<file path="src/rtl/dmem_arbiter.sv">
`default_nettype none
// ============================================================================
// Module   : dmem_arbiter
// Purpose  : Sequences fixed-latency accesses to the shared data memory and
//            grants it round-robin between the CPU MEM stage and the
//            debug/loader port. Stalls the pipeline until the CPU access
//            completes and keeps a saturating stall-cycle count.
// Revision : 1.0  initial release
// ============================================================================
module dmem_arbiter #(
  parameter int MEM_LAT = 2,
  parameter int ADDR_W  = 32,
  parameter int DATA_W  = 32
) (
  input  logic              clk_i,
  input  logic              start_i,
  input  logic              cpu_req_i,
  input  logic              cpu_we_i,
  input  logic [ADDR_W-1:0] cpu_addr_i,
  input  logic [DATA_W-1:0] cpu_wdata_i,
  output logic [DATA_W-1:0] cpu_rdata_o,
  output logic              cpu_stall_o,
  input  logic              dbg_req_i,
  input  logic              dbg_we_i,
  input  logic [ADDR_W-1:0] dbg_addr_i,
  input  logic [DATA_W-1:0] dbg_wdata_i,
  output logic [DATA_W-1:0] dbg_rdata_o,
  output logic              dbg_ack_o,
  output logic              mem_en_o,
  output logic              mem_we_o,
  output logic [ADDR_W-1:0] mem_addr_o,
  output logic [DATA_W-1:0] mem_wdata_o,
  input  logic [DATA_W-1:0] mem_rdata_i,
  output logic [15:0]       stall_cnt_o
);

  // Latency counter must hold MEM_LAT-1 for MEM_LAT up to 15.
  localparam int          LAT_W    = 4;
  localparam logic [LAT_W-1:0] LAT_INIT = LAT_W'(MEM_LAT - 1);

  // Owner / last-grant encoding.
  localparam logic OWN_CPU = 1'b0;
  localparam logic OWN_DBG = 1'b1;

  typedef enum logic [1:0] {
    S_IDLE = 2'd0,
    S_BUSY = 2'd1,
    S_DONE = 2'd2
  } state_e;

  state_e             state_q, state_d;
  logic               owner_q, owner_d;
  logic               last_grant_q, last_grant_d;
  logic [LAT_W-1:0]   lat_cnt_q, lat_cnt_d;
  logic               we_q, we_d;
  logic [ADDR_W-1:0]  addr_q, addr_d;
  logic [DATA_W-1:0]  wdata_q, wdata_d;
  logic [DATA_W-1:0]  rdata_q, rdata_d;
  logic [DATA_W-1:0]  dbg_rdata_q, dbg_rdata_d;
  logic [15:0]        stall_cnt_q, stall_cnt_d;
  logic               grant_dbg;
  logic               dbg_read_done;

  // State and datapath registers; reset aborts any access in flight.
  always_ff @(posedge clk_i or negedge start_i) begin
    if (!start_i) begin
      state_q      <= S_IDLE;
      owner_q      <= OWN_CPU;
      last_grant_q <= OWN_DBG;
      lat_cnt_q    <= '0;
      we_q         <= 1'b0;
      addr_q       <= '0;
      wdata_q      <= '0;
      rdata_q      <= '0;
      dbg_rdata_q  <= '0;
      stall_cnt_q  <= '0;
    end else begin
      state_q      <= state_d;
      owner_q      <= owner_d;
      last_grant_q <= last_grant_d;
      lat_cnt_q    <= lat_cnt_d;
      we_q         <= we_d;
      addr_q       <= addr_d;
      wdata_q      <= wdata_d;
      rdata_q      <= rdata_d;
      dbg_rdata_q  <= dbg_rdata_d;
      stall_cnt_q  <= stall_cnt_d;
    end
  end

  // Next-state logic: grant in IDLE, count down in BUSY, one-cycle DONE.
  always_comb begin
    state_d      = state_q;
    owner_d      = owner_q;
    last_grant_d = last_grant_q;
    lat_cnt_d    = lat_cnt_q;
    we_d         = we_q;
    addr_d       = addr_q;
    wdata_d      = wdata_q;
    rdata_d      = rdata_q;
    dbg_rdata_d  = dbg_rdata_q;
    // Debug wins when alone, or on a tie when the CPU had the last grant.
    grant_dbg    = dbg_req_i && (!cpu_req_i || (last_grant_q == OWN_CPU));
    case (state_q)
      S_IDLE: begin
        if (cpu_req_i || dbg_req_i) begin
          owner_d      = grant_dbg;
          last_grant_d = grant_dbg;
          we_d         = grant_dbg ? dbg_we_i    : cpu_we_i;
          addr_d       = grant_dbg ? dbg_addr_i  : cpu_addr_i;
          wdata_d      = grant_dbg ? dbg_wdata_i : cpu_wdata_i;
          lat_cnt_d    = LAT_INIT;
          state_d      = S_BUSY;
        end
      end
      S_BUSY: begin
        if (lat_cnt_q == '0) begin
          if (!we_q) begin
            rdata_d = mem_rdata_i;
          end
          state_d = S_DONE;
        end else begin
          lat_cnt_d = lat_cnt_q - 1'b1;
        end
      end
      S_DONE: begin
        if (dbg_read_done) begin
          dbg_rdata_d = rdata_q;
        end
        state_d = S_IDLE;
      end
      default: state_d = S_IDLE;
    endcase
  end

  // Saturating count of stalled cycles.
  always_comb begin
    stall_cnt_d = stall_cnt_q;
    if (cpu_stall_o && (stall_cnt_q != 16'hFFFF)) begin
      stall_cnt_d = stall_cnt_q + 16'd1;
    end
  end

  // A debug read delivers its data in the DONE cycle together with the ack
  // and the register holds it afterwards.
  assign dbg_read_done = (state_q == S_DONE) && (owner_q == OWN_DBG) && !we_q;

  assign cpu_stall_o = cpu_req_i && !((state_q == S_DONE) && (owner_q == OWN_CPU));
  assign cpu_rdata_o = rdata_q;
  assign dbg_rdata_o = dbg_read_done ? rdata_q : dbg_rdata_q;
  assign dbg_ack_o   = (state_q == S_DONE) && (owner_q == OWN_DBG);
  assign mem_en_o    = (state_q == S_BUSY);
  assign mem_we_o    = (state_q == S_BUSY) && we_q;
  assign mem_addr_o  = addr_q;
  assign mem_wdata_o = wdata_q;
  assign stall_cnt_o = stall_cnt_q;

endmodule
`default_nettype wire

</file>
<file path="config.mk">
export PLATFORM = asap7
export DESIGN_NAME = dmem_arbiter
export DESIGN_NICKNAME = d
export VERILOG_FILES = /design/src/rtl/dmem_arbiter.sv
export SDC_FILE = /design/constraint.sdc
export NUM_CORES = 1
export LEC_CHECK = 0
export BUFFER_PORTS_ARGS = -buffer_cell BUFx2_ASAP7_75t_R
export CORE_MARGIN = 1.5
export CORE_UTILIZATION = 32
export CORNER = TC
export DETAILED_ROUTE_END_ITERATION = 8
export HOLD_SLACK_MARGIN = 2.0
export PLACE_DENSITY_LB_ADDON = 0.05
export SYNTH_ARGS = -nofsm -noshare
export SYNTH_HDL_FRONTEND = slang
export SYNTH_SLANG_ARGS = --single-unit
</file>
<file path="constraint.sdc">
# times in ps, capacitances in fF
create_clock -name clk_i -period 290 [get_ports clk_i]
set_input_delay 43.5 -clock clk_i [delete_from_list [all_inputs] [get_ports clk_i]]
set_output_delay 43.5 -clock clk_i [all_outputs]
set_load 1 [all_outputs]
</file>
==> impl_results.html, run 1 <==
<table>
<tr><th>Metric</th><th>Value</th></tr>
<tr><th colspan="2">Global route</th></tr>
<tr><td>Global routing M4 resource utilization</td><td>4.60%</td></tr>
<tr><td>M3 Usage GRT</td><td>14.9%</td></tr>
<tr><td>Global Route Usage Sum</td><td>8.00%</td></tr>
<tr><td>M2 global-route usage</td><td>17.2%</td></tr>
<tr><td>Vias in the first global route</td><td>9,386</td></tr>
<tr><td>First-pass GRT wire length</td><td>4.93 mm</td></tr>
<tr><td>GRT overflow</td><td>0</td></tr>
<tr><td>Largest net degree at the start of global routing</td><td>47</td></tr>
<tr><td>Layer with the highest usage after global routing</td><td>M2</td></tr>
<tr><th colspan="2">Critical path</th></tr>
<tr><td>Peak fanout along the critical path</td><td>7</td></tr>
<tr><td>Crit Path Class</td><td>reg -&gt; out</td></tr>
<tr><td>Required time of the critical path</td><td>247 ps</td></tr>
<tr><td>Element type at the critical path end</td><td>output port</td></tr>
<tr><td>Startpoint type of the worst setup path</td><td>register</td></tr>
<tr><td>Signal arrival time at the worst endpoint</td><td>around 310 ps</td></tr>
<tr><th colspan="2">Die</th></tr>
<tr><td>Total die area</td><td>479 µm²</td></tr>
<tr><td>Core ar.</td><td>351 µm²</td></tr>
<tr><td>IO Count</td><td>314</td></tr>
<tr><td>Horiz. Die Dim</td><td>21.9 µm</td></tr>
<tr><td>Height of the chip</td><td>21.9 µm</td></tr>
<tr><td>Initial cell density of the core</td><td>32.5%</td></tr>
<tr><td>Core Rows</td><td>69</td></tr>
<tr><th colspan="2">STA</th></tr>
<tr><td>Least-Margin Pin Slew</td><td>approximately 160 ps</td></tr>
<tr><td>Final count of pins violating max slew</td><td>0</td></tr>
<tr><td>Final hold violations</td><td>0</td></tr>
<tr><td>Clock tree skew after final layout</td><td>6.41 ps</td></tr>
<tr><td>Unrepaired setup endpoints after global routing</td><td>yes</td></tr>
<tr><td>Final clock period utilization by the worst path</td><td>123%</td></tr>
<tr><td>Max Clk Rate</td><td>roughly 2.8 GHz</td></tr>
<tr><td>Smallest setup slack after layout</td><td>-67.7 ps</td></tr>
<tr><td>Slew headroom</td><td>50.7%</td></tr>
<tr><td>Min cycle time layout</td><td>358 ps</td></tr>
<tr><td>Setup Total Neg Slack</td><td>-2058 ps</td></tr>
<tr><td>Worst hold slack</td><td>10.4 ps</td></tr>
<tr><td>Count of endpoints failing setup in the final report</td><td>32</td></tr>
<tr><th colspan="2">Placed design</th></tr>
<tr><td>Setup Slack @ Placement</td><td>4.00 ps</td></tr>
<tr><td>GP Congestion</td><td>0.552</td></tr>
<tr><td>Detailed placer's ending HPWL</td><td>~2.4 mm</td></tr>
<tr><td>IO Port Bufs</td><td>about 310</td></tr>
<tr><th colspan="2">Clock tree</th></tr>
<tr><td>Clock tree from TritonCTS</td><td>built</td></tr>
<tr><td>Num CTS Buffers</td><td>17</td></tr>
<tr><td>Number of clock sinks seen by CTS</td><td>roughly 150</td></tr>
<tr><td>Clock-pin slew reported for the worst setup and hold paths after clock tree synthesis</td><td>about 16 ps</td></tr>
<tr><td>Clk buf depth</td><td>2</td></tr>
<tr><td>CTS H-tree lvls</td><td>4</td></tr>
<tr><td>Clock latency on the worst-skew pair</td><td>85 ps</td></tr>
<tr><td>Clock root cell</td><td>BUFx4</td></tr>
<tr><th colspan="2">Yosys</th></tr>
<tr><td>Number of unique standard cell types used by synthesis</td><td>35</td></tr>
<tr><td>Simple-gate area share of the yosys netlist</td><td>around 14%</td></tr>
<tr><td>Most used flip-flop cell after synthesis</td><td>DFFASRHQNx1</td></tr>
<tr><td>Area fraction in compound gates after synthesis</td><td>24.3%</td></tr>
<tr><td>Cell area after technology mapping</td><td>114 µm²</td></tr>
<tr><td>Top-area cell type share of the netlist area</td><td>about half</td></tr>
<tr><td>Top cells by area, synth</td><td>DFFASRHQNx1 51%, NAND2x1 7.7%, AOI21x1 7.3%</td></tr>
<tr><td>Largest family of logic cells by synthesized area</td><td>compound AO/OA/AOI/OAI gates</td></tr>
<tr><td>Synthesis Warnings</td><td>1</td></tr>
<tr><td>Sequential element share of the synthesized area</td><td>between 50 and 60%</td></tr>
<tr><td>Cells after Synth</td><td>817</td></tr>
<tr><td>Flop and latch count out of synthesis</td><td>153</td></tr>
<tr><td>Share of async-settable or async-resettable flops after synthesis</td><td>100%</td></tr>
<tr><td>Avg Cell Area, Syn</td><td>0.140 µm²</td></tr>
<tr><td>Cell type with the highest aggregate area in the netlist</td><td>DFFASRHQNx1</td></tr>
<tr><td>Post-synthesis share of cell area spent on full adders, half adders and majority gates</td><td>0%</td></tr>
<tr><td>Area share of xor/xnor cells in the synthesized design</td><td>0.422%</td></tr>
<tr><th colspan="2">Routing</th></tr>
<tr><td>Length of the first detailed-routing pass in iterations</td><td>4</td></tr>
<tr><td>Detailed-route wire length per cell</td><td>1.91 µm</td></tr>
<tr><td>DR DRC count</td><td>0</td></tr>
<tr><td>Vias after detailed routing</td><td>9,712</td></tr>
<tr><td>DRT antenna net count</td><td>0</td></tr>
<tr><td>Drt initial violations</td><td>175</td></tr>
<tr><td>Aggregate routed wire length</td><td>3.16 mm</td></tr>
<tr><td>Via/cell ratio</td><td>5.85</td></tr>
<tr><th colspan="2">Cells and area</th></tr>
<tr><td>Final core utilization</td><td>approximately half</td></tr>
<tr><td>Total area of multi-input combinational cells</td><td>~45 µm²</td></tr>
<tr><td>Area growth from synthesis to layout</td><td>49.8%</td></tr>
<tr><td>Count of antenna diodes in the layout</td><td>0</td></tr>
<tr><td>Sequential Area</td><td>slightly below 60 µm²</td></tr>
<tr><td>Total number of nets in the final design</td><td>1,675</td></tr>
<tr><td>Fraction of layout instances using a drive strength above 1</td><td>50.6%</td></tr>
<tr><td>Number of filler cells placed in the layout</td><td>1,979</td></tr>
<tr><th colspan="2">Outcome</th></tr>
<tr><td>Violated checks</td><td>negative setup slack</td></tr>
<tr><td>Outcome</td><td>finished with violations</td></tr>
<tr><th colspan="2">Pwr</th></tr>
<tr><td>Static leakage</td><td>126 nW</td></tr>
<tr><td>Worst ir drop on vdd</td><td>between 0.007 and 0.008 V</td></tr>
<tr><td>Power, Total</td><td>3.61 mW</td></tr>
<tr><td>PD cells</td><td>roughly 21,000 nW/µm²</td></tr>
<tr><th colspan="2">Flow run</th></tr>
<tr><td>Number of maximum-capacitance violations</td><td>0</td></tr>
<tr><th colspan="2">Min path</th></tr>
<tr><td>Kind of path behind the tightest hold check</td><td>in -&gt; reg</td></tr>
</table>
logic make-up (layout without fill, tap and decap cells):
logic type / after synthesis / count (layout)
DFF: 153 / 153
AOI/OAI and AO/OA: 254 / 254
and+or+nand+nor: 171 / 172
other: 1 / 153
buffers and inverters: 235 / 787
xor gates and xnor gates: 3 / 3
where the power goes:
part / internal, mW / total (mW) / switching, mW
clock: 0.319 / 0.565 / 0.246
combinational: 0.981 / 1.81 / 0.827
sequential: 1.04 / 1.24 / 0.205
flip-flops by register name, indices dropped and copies added (netlist names):
signal and flops:
mem_addr_o 32, stall_cnt_o 16, lat_cnt_q 4, we_q 1, last_grant_q 1, mem_wdata_o 32, owner_q 1, state_q 2
dbg_rdata_q 32, cpu_rdata_o 32
timing repair:
action,in CTS,in global routing
pin swaps,2,6
setup buffers,5,6
setup endpoints to repair,33,68
endpoints found under the hold margin,129,0
resized for setup,26,14
cloned,8,0
hold buffers,198,0
synthesized netlist by cell type (all sizes together) (2+ instances only):
cell type / instances
OR5: 3
OR4: 11
NOR3: 2
NOR2: 38
DFFASRHQN: 153
AND2: 5
XNOR2: 3
OAI21: 6
BUF: 47
INV: 188
AND3: 5
AO21: 34
OR3: 2
OR2: 2
OA21: 72
OA211: 67
NAND2: 102
AOI21: 71
area by class of cell:
cell class | count | share of cell area (%)
inverter | 188 | 4.85
tap | 138 | 2.35
tie | 153 | 3.92
multi-input combinational | 429 | 26.2
clock buffer | 24 | 2.56
timing repair buffer | 567 | 25.8
clock inverter | 8 | 0.418
sequential | 153 | 33.9
path summary, 6_finish.rpt:
| check | endpoint | slack, ps | depth (start not counted) | start |
|---|---|---|---|---|
| min in group asynchronous | last_grant_q$_DFFE_PN1P_ | 12 | 4 | start_i |
| min reg2reg | mem_addr_o[1]$_DFFE_PN0P_ | 57 | 1 | mem_addr_o[1]$_DFFE_PN0P_ |
| max | dbg_rdata_o[4] | -68 | 7 | state_q[1]$_DFFE_PN0P_ |
| max reg2reg | we_q$_DFFE_PN0P_ | 7 | 7 | state_q[0]$_DFFE_PN0P_ |
| max in group asynchronous | mem_addr_o[23]$_DFFE_PN0P_ | 178 | 5 | start_i |
| min | last_grant_q$_DFFE_PN1P_ | 10 | 4 | cpu_req_i |
critical path: stages (launching register included):
cell	delay [ps]
DFFASRHQNx1	61
INVx1	19
AND3x4	34
NAND2x2	23
BUFx6f	33
NAND2x1	14
OA21x2	23
BUFx2	18
layout by cell type (no fill, tap or decap), drive strengths merged, types with 2 or more instances in the layout:
cell and count:
OAI21 6, XNOR2 3, OR2 2, INV 196
TIEHI 153, NOR3 2, AND3 5, NOR2 38
AND2 5, NAND2 103, OA211 67, OR4 11
OA21 72, AO21 34, BUF 591, OR3 2
DFFASRHQN 153, AOI21 71, OR5 3
per-layer routing:
metal  share of wire (%)  wire [µm]  vias to the layer above
M5                   5.8        182                        4
M4                    12        370                      183
M3                    44       1410                      514
M2                    38       1210                     5185
M6                     0          0                        0
M7                     0          0                        -
M1                     -          -                     3826
per-stage QoR:
stage / instance area [µm²] / std cells
4_1_cts: 170 / 1656
6_report: 171 / 1660
3_5_place_dp: 148 / 1414
2_1_floorplan: 121 / 969
3_3_place_gp: 148 / 1414
5_1_grt: 171 / 1660
Note: power is estimated with default switching activity, not from simulation.
==> run 2, diff against run 1 <==
==> constraint.sdc (replaced) <==
# times in ps, capacitances in fF
create_clock -name clk_i -period 390 [get_ports clk_i]
set_input_delay 58.5 -clock clk_i [delete_from_list [all_inputs] [get_ports clk_i]]
set_output_delay 58.5 -clock clk_i [all_outputs]
set_load 1 [all_outputs]
==> run 2 against run 1 <==
Effect of this change:
- the run now ends clean
- combinational power is 35% lower
- clock power fell by 24%
- critical endpoint is now dbg_rdata_o[30]
- sequential power down 24%
- routed wire length down 3.4%
- power shrank 29%
- critical path depth increased by 1
- register-to-register slack better by 85 ps
- core utilization fell by 3.9 points
- worst setup slack gained 75 ps
- die area did not move
==> impl_results.html, run 2 (synthesized netlist as in run 1, its figures left out) <==
<table>
<tr><th>Metric</th><th>Value</th></tr>
<tr><th colspan="2">STA</th></tr>
<tr><td>Max Clk Rate</td><td>about 2.6 GHz</td></tr>
<tr><td>Smallest setup slack after layout</td><td>7.17 ps</td></tr>
<tr><td>Setup Total Neg Slack</td><td>0 ps</td></tr>
<tr><td>Final hold violations</td><td>0</td></tr>
<tr><td>Unrepaired setup endpoints after global routing</td><td>yes</td></tr>
<tr><td>Clock tree skew after final layout</td><td>5.54 ps</td></tr>
<tr><td>Slew headroom</td><td>38.3%</td></tr>
<tr><td>Min cycle time layout</td><td>between 300 and 400 ps</td></tr>
<tr><td>Count of endpoints failing setup in the final report</td><td>0</td></tr>
<tr><td>Least-Margin Pin Slew</td><td>around 200 ps</td></tr>
<tr><td>Final clock period utilization by the worst path</td><td>98.2%</td></tr>
<tr><td>Final count of pins violating max slew</td><td>0</td></tr>
<tr><th colspan="2">Clock tree</th></tr>
<tr><td>CTS H-tree lvls</td><td>4</td></tr>
<tr><td>Clk buf depth</td><td>2</td></tr>
<tr><td>Clock-pin slew reported for the worst setup and hold paths after clock tree synthesis</td><td>16 ps</td></tr>
<tr><td>Clock tree from TritonCTS</td><td>built</td></tr>
<tr><td>Number of clock sinks seen by CTS</td><td>153</td></tr>
<tr><td>Num CTS Buffers</td><td>17</td></tr>
<tr><td>Clock root cell</td><td>BUFx4</td></tr>
<tr><td>Clock latency on the worst-skew pair</td><td>84 ps</td></tr>
<tr><th colspan="2">Critical path</th></tr>
<tr><td>Signal arrival time at the worst endpoint</td><td>324 ps</td></tr>
<tr><td>Peak fanout along the critical path</td><td>9</td></tr>
<tr><td>Critical path cell sequence</td><td>INVx2 &gt; AND3x4 &gt; NAND2x2 &gt; BUFx6f &gt; BUFx12f &gt; NAND2x1 &gt; OA21x2 &gt; BUFx2</td></tr>
<tr><td>Crit. Startpoint</td><td>state_q[1]$_DFFE_PN0P_</td></tr>
<tr><td>Critical path buffer and inverter count</td><td>4</td></tr>
<tr><td>Slowest-stage cell, CP</td><td>DFFASRHQNx1</td></tr>
<tr><td>Max stage delay on crit path</td><td>65 ps</td></tr>
<tr><td>Required time of the critical path</td><td>332 ps</td></tr>
<tr><td>Critical path's top delay family</td><td>buffers and inverters</td></tr>
<tr><td>Element type at the critical path end</td><td>output port</td></tr>
<tr><td>Startpoint type of the worst setup path</td><td>register</td></tr>
<tr><td>Crit Path Class</td><td>reg -&gt; out</td></tr>
<tr><td>Reg2reg start</td><td>state_q[0]$_DFFE_PN0P_</td></tr>
<tr><th colspan="2">Die</th></tr>
<tr><td>Core ar.</td><td>351 µm²</td></tr>
<tr><td>Initial cell density of the core</td><td>between 30% and 40%</td></tr>
<tr><td>IO Count</td><td>roughly 310</td></tr>
<tr><td>Core Rows</td><td>around 70</td></tr>
<tr><td>Total die area</td><td>479 µm²</td></tr>
<tr><td>Height of the chip</td><td>21.9 µm</td></tr>
<tr><td>Horiz. Die Dim</td><td>21.9 µm</td></tr>
<tr><th colspan="2">Global route</th></tr>
<tr><td>GRT overflow</td><td>0</td></tr>
<tr><td>Largest net degree at the start of global routing</td><td>65</td></tr>
<tr><td>Global Route Usage Sum</td><td>~7.5%</td></tr>
<tr><td>First-pass GRT wire length</td><td>4.60 mm</td></tr>
<tr><td>Vias in the first global route</td><td>around 8,000</td></tr>
<tr><th colspan="2">Routing</th></tr>
<tr><td>Length of the first detailed-routing pass in iterations</td><td>4</td></tr>
<tr><td>Detailed-route wire length per cell</td><td>2.08 µm</td></tr>
<tr><td>Via/cell ratio</td><td>about 6</td></tr>
<tr><td>Vias after detailed routing</td><td>8,787</td></tr>
<tr><td>Drt initial violations</td><td>194</td></tr>
<tr><td>Aggregate routed wire length</td><td>3.06 mm</td></tr>
<tr><td>DR DRC count</td><td>0</td></tr>
<tr><td>DRT antenna net count</td><td>0</td></tr>
<tr><th colspan="2">Placed design</th></tr>
<tr><td>Detailed placer's ending HPWL</td><td>2.36 mm</td></tr>
<tr><td>Placed Cells</td><td>about 1,400</td></tr>
<tr><td>IO Port Bufs</td><td>roughly 310</td></tr>
<tr><td>Setup Slack @ Placement</td><td>56.7 ps</td></tr>
<tr><td>GP Congestion</td><td>0.555</td></tr>
<tr><th colspan="2">Cells and area</th></tr>
<tr><td>Most common cell after layout, fill and taps aside</td><td>BUFx2</td></tr>
<tr><td>Area growth from synthesis to layout</td><td>37.7%</td></tr>
<tr><td>Most frequent cells in the layout</td><td>339 x BUFx2, 184 x INVx1, 153 x DFFASRHQNx1, 153 x TIEHIx1, 84 x NAND2x1</td></tr>
<tr><td>Final core utilization</td><td>between 40% and 50%</td></tr>
<tr><td>Count of antenna diodes in the layout</td><td>0</td></tr>
<tr><td>Non-filler instance count after layout</td><td>around 1,500</td></tr>
<tr><td>Total number of nets in the final design</td><td>1,484</td></tr>
<tr><td>Fraction of layout instances using a drive strength above 1</td><td>44.2%</td></tr>
<tr><th colspan="2">Pwr</th></tr>
<tr><td>Power, Total</td><td>2.55 mW</td></tr>
<tr><td>PD cells</td><td>16,200 nW/µm²</td></tr>
<tr><td>Static leakage</td><td>approximately 110 nW</td></tr>
<tr><td>Worst ir drop on vdd</td><td>roughly 0.0056 V</td></tr>
<tr><th colspan="2">Flow run</th></tr>
<tr><td>Number of maximum-capacitance violations</td><td>0</td></tr>
<tr><th colspan="2">Outcome</th></tr>
<tr><td>Outcome</td><td>finished clean</td></tr>
<tr><th colspan="2">Min path</th></tr>
<tr><td>Kind of path behind the tightest hold check</td><td>in -&gt; async</td></tr>
</table>
-- run 2: stage by stage --
stage	hold slack (ps)	instance area (µm²)
6_report	5.14	157
5_1_grt	4.07	157
4_1_cts	7.31	154
2_1_floorplan	31.8	121
3_3_place_gp	57.4	146
3_5_place_dp	57.9	146
-- run 2: final timing paths --
path,endpoint,slack [ps],cells after the start
worst min-delay path,stall_cnt_o[1]$_DFFE_PN0P_,5,2
worst min register to register,mem_wdata_o[6]$_DFFE_PN0P_,57,1
max in group asynchronous,cpu_rdata_o[17]$_DFFE_PN0P_,242,3
worst max register to register,mem_wdata_o[10]$_DFFE_PN0P_,92,6
worst max-delay path,dbg_rdata_o[30],7,8
min in group clk_i,mem_addr_o[30]$_DFFE_PN0P_,12,4
-- run 2: what timing repair did --
| item | CTS | global route |
|---|---|---|
| gates resized for setup | 13 | 41 |
| pin swaps | 0 | 5 |
| setup buffers | 2 | 6 |
| gates cloned | 3 | 3 |
| hold endpoints to repair | 46 | 0 |
| hold buffers | 33 | 0 |
| endpoints found under the setup margin | 32 | 32 |
-- run 2: power by group --
group	leakage (nW)	internal [mW]	switching (mW)	total, mW
Sequential	27.1	0.771	0.167	0.938
Combinational	77.4	0.614	0.569	1.18
Clock	7.43	0.244	0.185	0.429
Total	112	1.63	0.921	2.55
-- run 2: area by class of cell --
type / instances / area (µm²)
tap: 138 / 4.02
sequential: 153 / 58.0
inverter: 188 / 8.30
timing repair buffer: 377 / 29.8
clock inverter: 8 / 0.685
multi-input combinational: 428 / 45.0
clock buffer: 24 / 4.51
fill: 1985 / 194
tie: 153 / 6.69
-- run 2: layer usage --
layer	wire length, µm	GRT usage (%)
M4	349	4.84
M3	1310	13.3
M6	0	0
M2	1210	16.3
M5	186	3.01
M7	0	0
==> run 3, diff against run 2 <==
--- a/config.mk
+++ b/config.mk
@@ -5,11 +5,13 @@
 export SDC_FILE = /design/constraint.sdc
 export NUM_CORES = 1
 export LEC_CHECK = 0
+export ABC_AREA = 1
 export BUFFER_PORTS_ARGS = -buffer_cell BUFx2_ASAP7_75t_R
 export CORE_MARGIN = 1.5
-export CORE_UTILIZATION = 32
+export CORE_UTILIZATION = 45
 export CORNER = TC
 export DETAILED_ROUTE_END_ITERATION = 8
+export GPL_ROUTABILITY_DRIVEN = 1
 export HOLD_SLACK_MARGIN = 2.0
 export PLACE_DENSITY_LB_ADDON = 0.05
 export SYNTH_ARGS = -nofsm -noshare
==> run 3 against run 2 <==
Effect of this change:
- worst setup slack got worse by 2.8 ps
- critical path depth unchanged
- largest power group unchanged
- sequential cell count is the same
- sequential power decreased by 0.6%
- power increased by 3.2%
- critical path type unchanged
==> impl_results.html, run 3 <==
<table>
<tr><th>Metric</th><th>Value</th></tr>
<tr><th colspan="2">Routing</th></tr>
<tr><td>DR WL M4</td><td>396 µm</td></tr>
<tr><td>Length of the first detailed-routing pass in iterations</td><td>3</td></tr>
<tr><td>M2 layer wirelength in the final routing</td><td>1.05 mm</td></tr>
<tr><td>DR DRC count</td><td>0</td></tr>
<tr><td>DRT antenna net count</td><td>0</td></tr>
<tr><td>Aggregate routed wire length</td><td>a little under 3 mm</td></tr>
<tr><td>Drt initial violations</td><td>127</td></tr>
<tr><td>Vias after detailed routing</td><td>roughly 9,400</td></tr>
<tr><td>Via/cell ratio</td><td>6.01</td></tr>
<tr><td>Detailed-route wire length per cell</td><td>1.87 µm</td></tr>
<tr><td>Routed length on M3</td><td>roughly 1.3 mm</td></tr>
<tr><th colspan="2">Pwr</th></tr>
<tr><td>Switching Fraction</td><td>37.6%</td></tr>
<tr><td>PD cells</td><td>approximately 16,000 nW/µm²</td></tr>
<tr><td>Part of the total power dissipated in the clock network</td><td>15.8%</td></tr>
<tr><td>Static leakage</td><td>113 nW</td></tr>
<tr><td>Worst ir drop on vdd</td><td>0.00802 V</td></tr>
<tr><td>Int Pwr</td><td>1.64 mW</td></tr>
<tr><td>Relative contribution of combinational cells to total power</td><td>48.8%</td></tr>
<tr><td>Proportion of power drawn by flip-flops and latches</td><td>35.4%</td></tr>
<tr><td>Power spent charging and discharging nets</td><td>990 µW</td></tr>
<tr><th colspan="2">Global route</th></tr>
<tr><td>Global routing M4 resource utilization</td><td>5.72%</td></tr>
<tr><td>GRT overflow</td><td>0</td></tr>
<tr><td>Largest net degree at the start of global routing</td><td>71</td></tr>
<tr><td>M2 global-route usage</td><td>20.2%</td></tr>
<tr><td>Layer with the highest usage after global routing</td><td>M2</td></tr>
<tr><td>First-pass GRT wire length</td><td>4.46 mm</td></tr>
<tr><td>Vias in the first global route</td><td>around 8,900</td></tr>
<tr><td>Global Route Usage Sum</td><td>between 9 and 10%</td></tr>
<tr><td>M3 Usage GRT</td><td>16.8%</td></tr>
<tr><th colspan="2">Yosys</th></tr>
<tr><td>Largest family of logic cells by synthesized area</td><td>compound AO/OA/AOI/OAI gates</td></tr>
<tr><td>Cells after Synth</td><td>864</td></tr>
<tr><td>Commonest cells post-synth</td><td>184 x INVx1, 153 x DFFASRHQNx1, 97 x NAND2x1, 97 x OA21x2, 89 x NOR2x1</td></tr>
<tr><td>Sequential element share of the synthesized area</td><td>48.3%</td></tr>
<tr><td>Cell area after technology mapping</td><td>120 µm²</td></tr>
<tr><td>Cell type with the highest aggregate area in the netlist</td><td>DFFASRHQNx1</td></tr>
<tr><td>Share of async-settable or async-resettable flops after synthesis</td><td>100%</td></tr>
<tr><td>Post-synthesis share of cell area spent on full adders, half adders and majority gates</td><td>0%</td></tr>
<tr><td>Synthesis Warnings</td><td>1</td></tr>
<tr><td>Flop and latch count out of synthesis</td><td>~150</td></tr>
<tr><td>Area share of xor/xnor cells in the synthesized design</td><td>1.87%</td></tr>
<tr><td>Number of unique standard cell types used by synthesis</td><td>28</td></tr>
<tr><td>Simple-gate area share of the yosys netlist</td><td>15.6%</td></tr>
<tr><td>Top cells by area, synth</td><td>DFFASRHQNx1 48%, OA21x2 8.2%, OAI22x1 8.0%</td></tr>
<tr><td>Avg Cell Area, Syn</td><td>between 0.1 and 0.15 µm²</td></tr>
<tr><td>Top-area cell type share of the netlist area</td><td>48.3%</td></tr>
<tr><td>Area fraction in compound gates after synthesis</td><td>23.2%</td></tr>
<tr><td>Most used flip-flop cell after synthesis</td><td>DFFASRHQNx1</td></tr>
<tr><td>Top-count cell post-synth</td><td>INVx1</td></tr>
<tr><th colspan="2">Die</th></tr>
<tr><td>Initial cell density of the core</td><td>45.4%</td></tr>
<tr><td>IO Count</td><td>314</td></tr>
<tr><td>Core Rows</td><td>60</td></tr>
<tr><td>Core ar.</td><td>around 260 µm²</td></tr>
<tr><td>Horiz. Die Dim</td><td>19.3 µm</td></tr>
<tr><td>Total die area</td><td>374 µm²</td></tr>
<tr><td>Height of the chip</td><td>about 19 µm</td></tr>
<tr><th colspan="2">Clock tree</th></tr>
<tr><td>Clock latency on the worst-skew pair</td><td>85 ps</td></tr>
<tr><td>Clock-pin slew reported for the worst setup and hold paths after clock tree synthesis</td><td>18 ps</td></tr>
<tr><td>Clock root cell</td><td>BUFx4</td></tr>
<tr><td>Number of clock sinks seen by CTS</td><td>153</td></tr>
<tr><td>CTS H-tree lvls</td><td>4</td></tr>
<tr><td>Clk buf depth</td><td>2</td></tr>
<tr><td>Clock tree from TritonCTS</td><td>built</td></tr>
<tr><td>Num CTS Buffers</td><td>17</td></tr>
<tr><th colspan="2">Cells and area</th></tr>
<tr><td>Total number of nets in the final design</td><td>between 1,500 and 2,000</td></tr>
<tr><td>Final core utilization</td><td>62.9%</td></tr>
<tr><td>Non-Filler Cell Area, Final</td><td>166 µm²</td></tr>
<tr><td>Most frequent cells in the layout</td><td>427 x BUFx2, 184 x INVx1, 153 x DFFASRHQNx1, 153 x TIEHIx1, 97 x OA21x2</td></tr>
<tr><td>Fraction of layout instances using a drive strength above 1</td><td>43.0%</td></tr>
<tr><td>Area growth from synthesis to layout</td><td>38.5%</td></tr>
<tr><td>Most common cell after layout, fill and taps aside</td><td>BUFx2</td></tr>
<tr><td>Count of antenna diodes in the layout</td><td>0</td></tr>
<tr><th colspan="2">Placed design</th></tr>
<tr><td>Area post-placement</td><td>~150 µm²</td></tr>
<tr><td>Detailed placer's ending HPWL</td><td>around 2.2 mm</td></tr>
<tr><td>IO Port Bufs</td><td>313</td></tr>
<tr><td>GP Congestion</td><td>0.551</td></tr>
<tr><th colspan="2">Critical path</th></tr>
<tr><td>Signal arrival time at the worst endpoint</td><td>327 ps</td></tr>
<tr><td>Slowest-stage cell, CP</td><td>DFFASRHQNx1</td></tr>
<tr><td>Reg2Reg Setup Slack</td><td>66 ps</td></tr>
<tr><td>Peak fanout along the critical path</td><td>14</td></tr>
<tr><td>Critical path buffer and inverter count</td><td>3</td></tr>
<tr><td>Critical path's top delay family</td><td>simple AND/OR/NAND/NOR gates</td></tr>
<tr><td>Crit Path Class</td><td>reg -&gt; out</td></tr>
<tr><td>Startpoint type of the worst setup path</td><td>register</td></tr>
<tr><td>Element type at the critical path end</td><td>output port</td></tr>
<tr><td>Max stage delay on crit path</td><td>66 ps</td></tr>
<tr><td>Critical path cell sequence</td><td>INVx2 &gt; NAND2x2 &gt; NOR2x2 &gt; NAND2x2 &gt; BUFx16f &gt; NAND2x2 &gt; OA21x2 &gt; BUFx2</td></tr>
<tr><td>Required time of the critical path</td><td>between 300 and 400 ps</td></tr>
<tr><td>Most frequent cell on the critical path</td><td>NAND2x2</td></tr>
<tr><th colspan="2">STA</th></tr>
<tr><td>Slew headroom</td><td>between 40 and 50%</td></tr>
<tr><td>Final clock period utilization by the worst path</td><td>a little over nine tenths</td></tr>
<tr><td>Unrepaired setup endpoints after global routing</td><td>yes</td></tr>
<tr><td>Least-Margin Pin Slew</td><td>174 ps</td></tr>
<tr><td>Count of endpoints failing setup in the final report</td><td>0</td></tr>
<tr><td>Final count of pins violating max slew</td><td>0</td></tr>
<tr><td>Min cycle time layout</td><td>386 ps</td></tr>
<tr><td>Final hold violations</td><td>0</td></tr>
<tr><td>Max Clk Rate</td><td>2.59 GHz</td></tr>
<tr><td>Clock tree skew after final layout</td><td>5.76 ps</td></tr>
<tr><th colspan="2">Min path</th></tr>
<tr><td>Kind of path behind the tightest hold check</td><td>in -&gt; async</td></tr>
<tr><th colspan="2">Flow run</th></tr>
<tr><td>Number of maximum-capacitance violations</td><td>0</td></tr>
<tr><th colspan="2">Outcome</th></tr>
<tr><td>Outcome</td><td>finished clean</td></tr>
</table>
-- run 3: cells by family after synthesis --
family                 Yosys count
AO/OA/AOI/OAI                  251
XOR/XNOR                        14
buffers and inverters          238
flip-flops                     153
other                            1
AND/OR/NAND/NOR                207
-- run 3: final timing paths --
check / startpoint / to / cells past startpoint
max: state_q[1]$_DFFE_PN0P_ / dbg_rdata_o[5] / 8
min: start_i / dbg_rdata_q[16]$_DFFE_PN0P_ / 2
max reg2reg: state_q[1]$_DFFE_PN0P_ / mem_addr_o[26]$_DFFE_PN0P_ / 7
min reg2reg: lat_cnt_q[2]$_DFFE_PN0P_ / lat_cnt_q[2]$_DFFE_PN0P_ / 1
max in group asynchronous: start_i / cpu_rdata_o[9]$_DFFE_PN0P_ / 3
min in group clk_i: cpu_wdata_i[3] / mem_wdata_o[3]$_DFFE_PN0P_ / 4
-- run 3: worst register-to-register path, delay by kind of cell, from the launching register on --
| kind | cells | stage delay, ps |
|---|---|---|
| AOI/OAI and AO/OA | 2 | 104 |
| and+or+nand+nor | 1 | 40 |
| DFF | 1 | 64 |
| buffers and inverters | 4 | 92 |
-- run 3: what timing repair did --
| action | in CTS | in global routing |
|---|---|---|
| pin swaps | 0 | 1 |
| setup buffers | 2 | 1 |
| gates cloned | 0 | 2 |
| endpoints found under the setup margin | 29 | 32 |
| hold buffers | 98 | 16 |
| resized for setup | 3 | 16 |
| endpoints found under the hold margin | 110 | 16 |
-- run 3: layer usage --
| metal | share of wire (%) | up-vias |
|---|---|---|
| M1 | - | 3685 |
| M4 | 13 | 186 |
| M6 | 0 | 0 |
| M3 | 44 | 619 |
| M7 | 0 | - |
| M5 | 6.6 | 2 |
| M2 | 36 | 4945 |
-- run 3: per-stage QoR --
stage               hold WS [ps]  worst slack (ps)  TNS [ps]  power (mW)  cells
floorplan                   31.8               107         0        1.84   1016
global placement            55.7              81.2         0        2.18   1419
detailed placement          56.3              80.2         0        2.19   1419
CTS                         2.88             -4.05     -35.4        2.63   1551
global route                2.08             -6.18     -66.2        2.74   1570
finish                     0.844              4.33         0        2.63   1570
-- run 3: layout make-up --
type,count,area (µm²)
fill,1538,98.0
sequential,153,58.0
multi-input combinational,472,49.5
timing repair buffer,451,34.3
inverter,189,8.40
tie,153,6.69
clock buffer,19,3.62
tap,120,3.50
clock inverter,13,2.17
-- run 3: power by group through the flow --
stage | logic, mW | clock network (mW) | registers (mW)
after floorplan | 0.926 | 0 | 0.917
after global placement | 1.25 | 0 | 0.936
after detailed placement | 1.26 | 0 | 0.935
after CTS | 1.28 | 0.420 | 0.928
after global routing | 1.36 | 0.434 | 0.945
final | 1.28 | 0.416 | 0.932
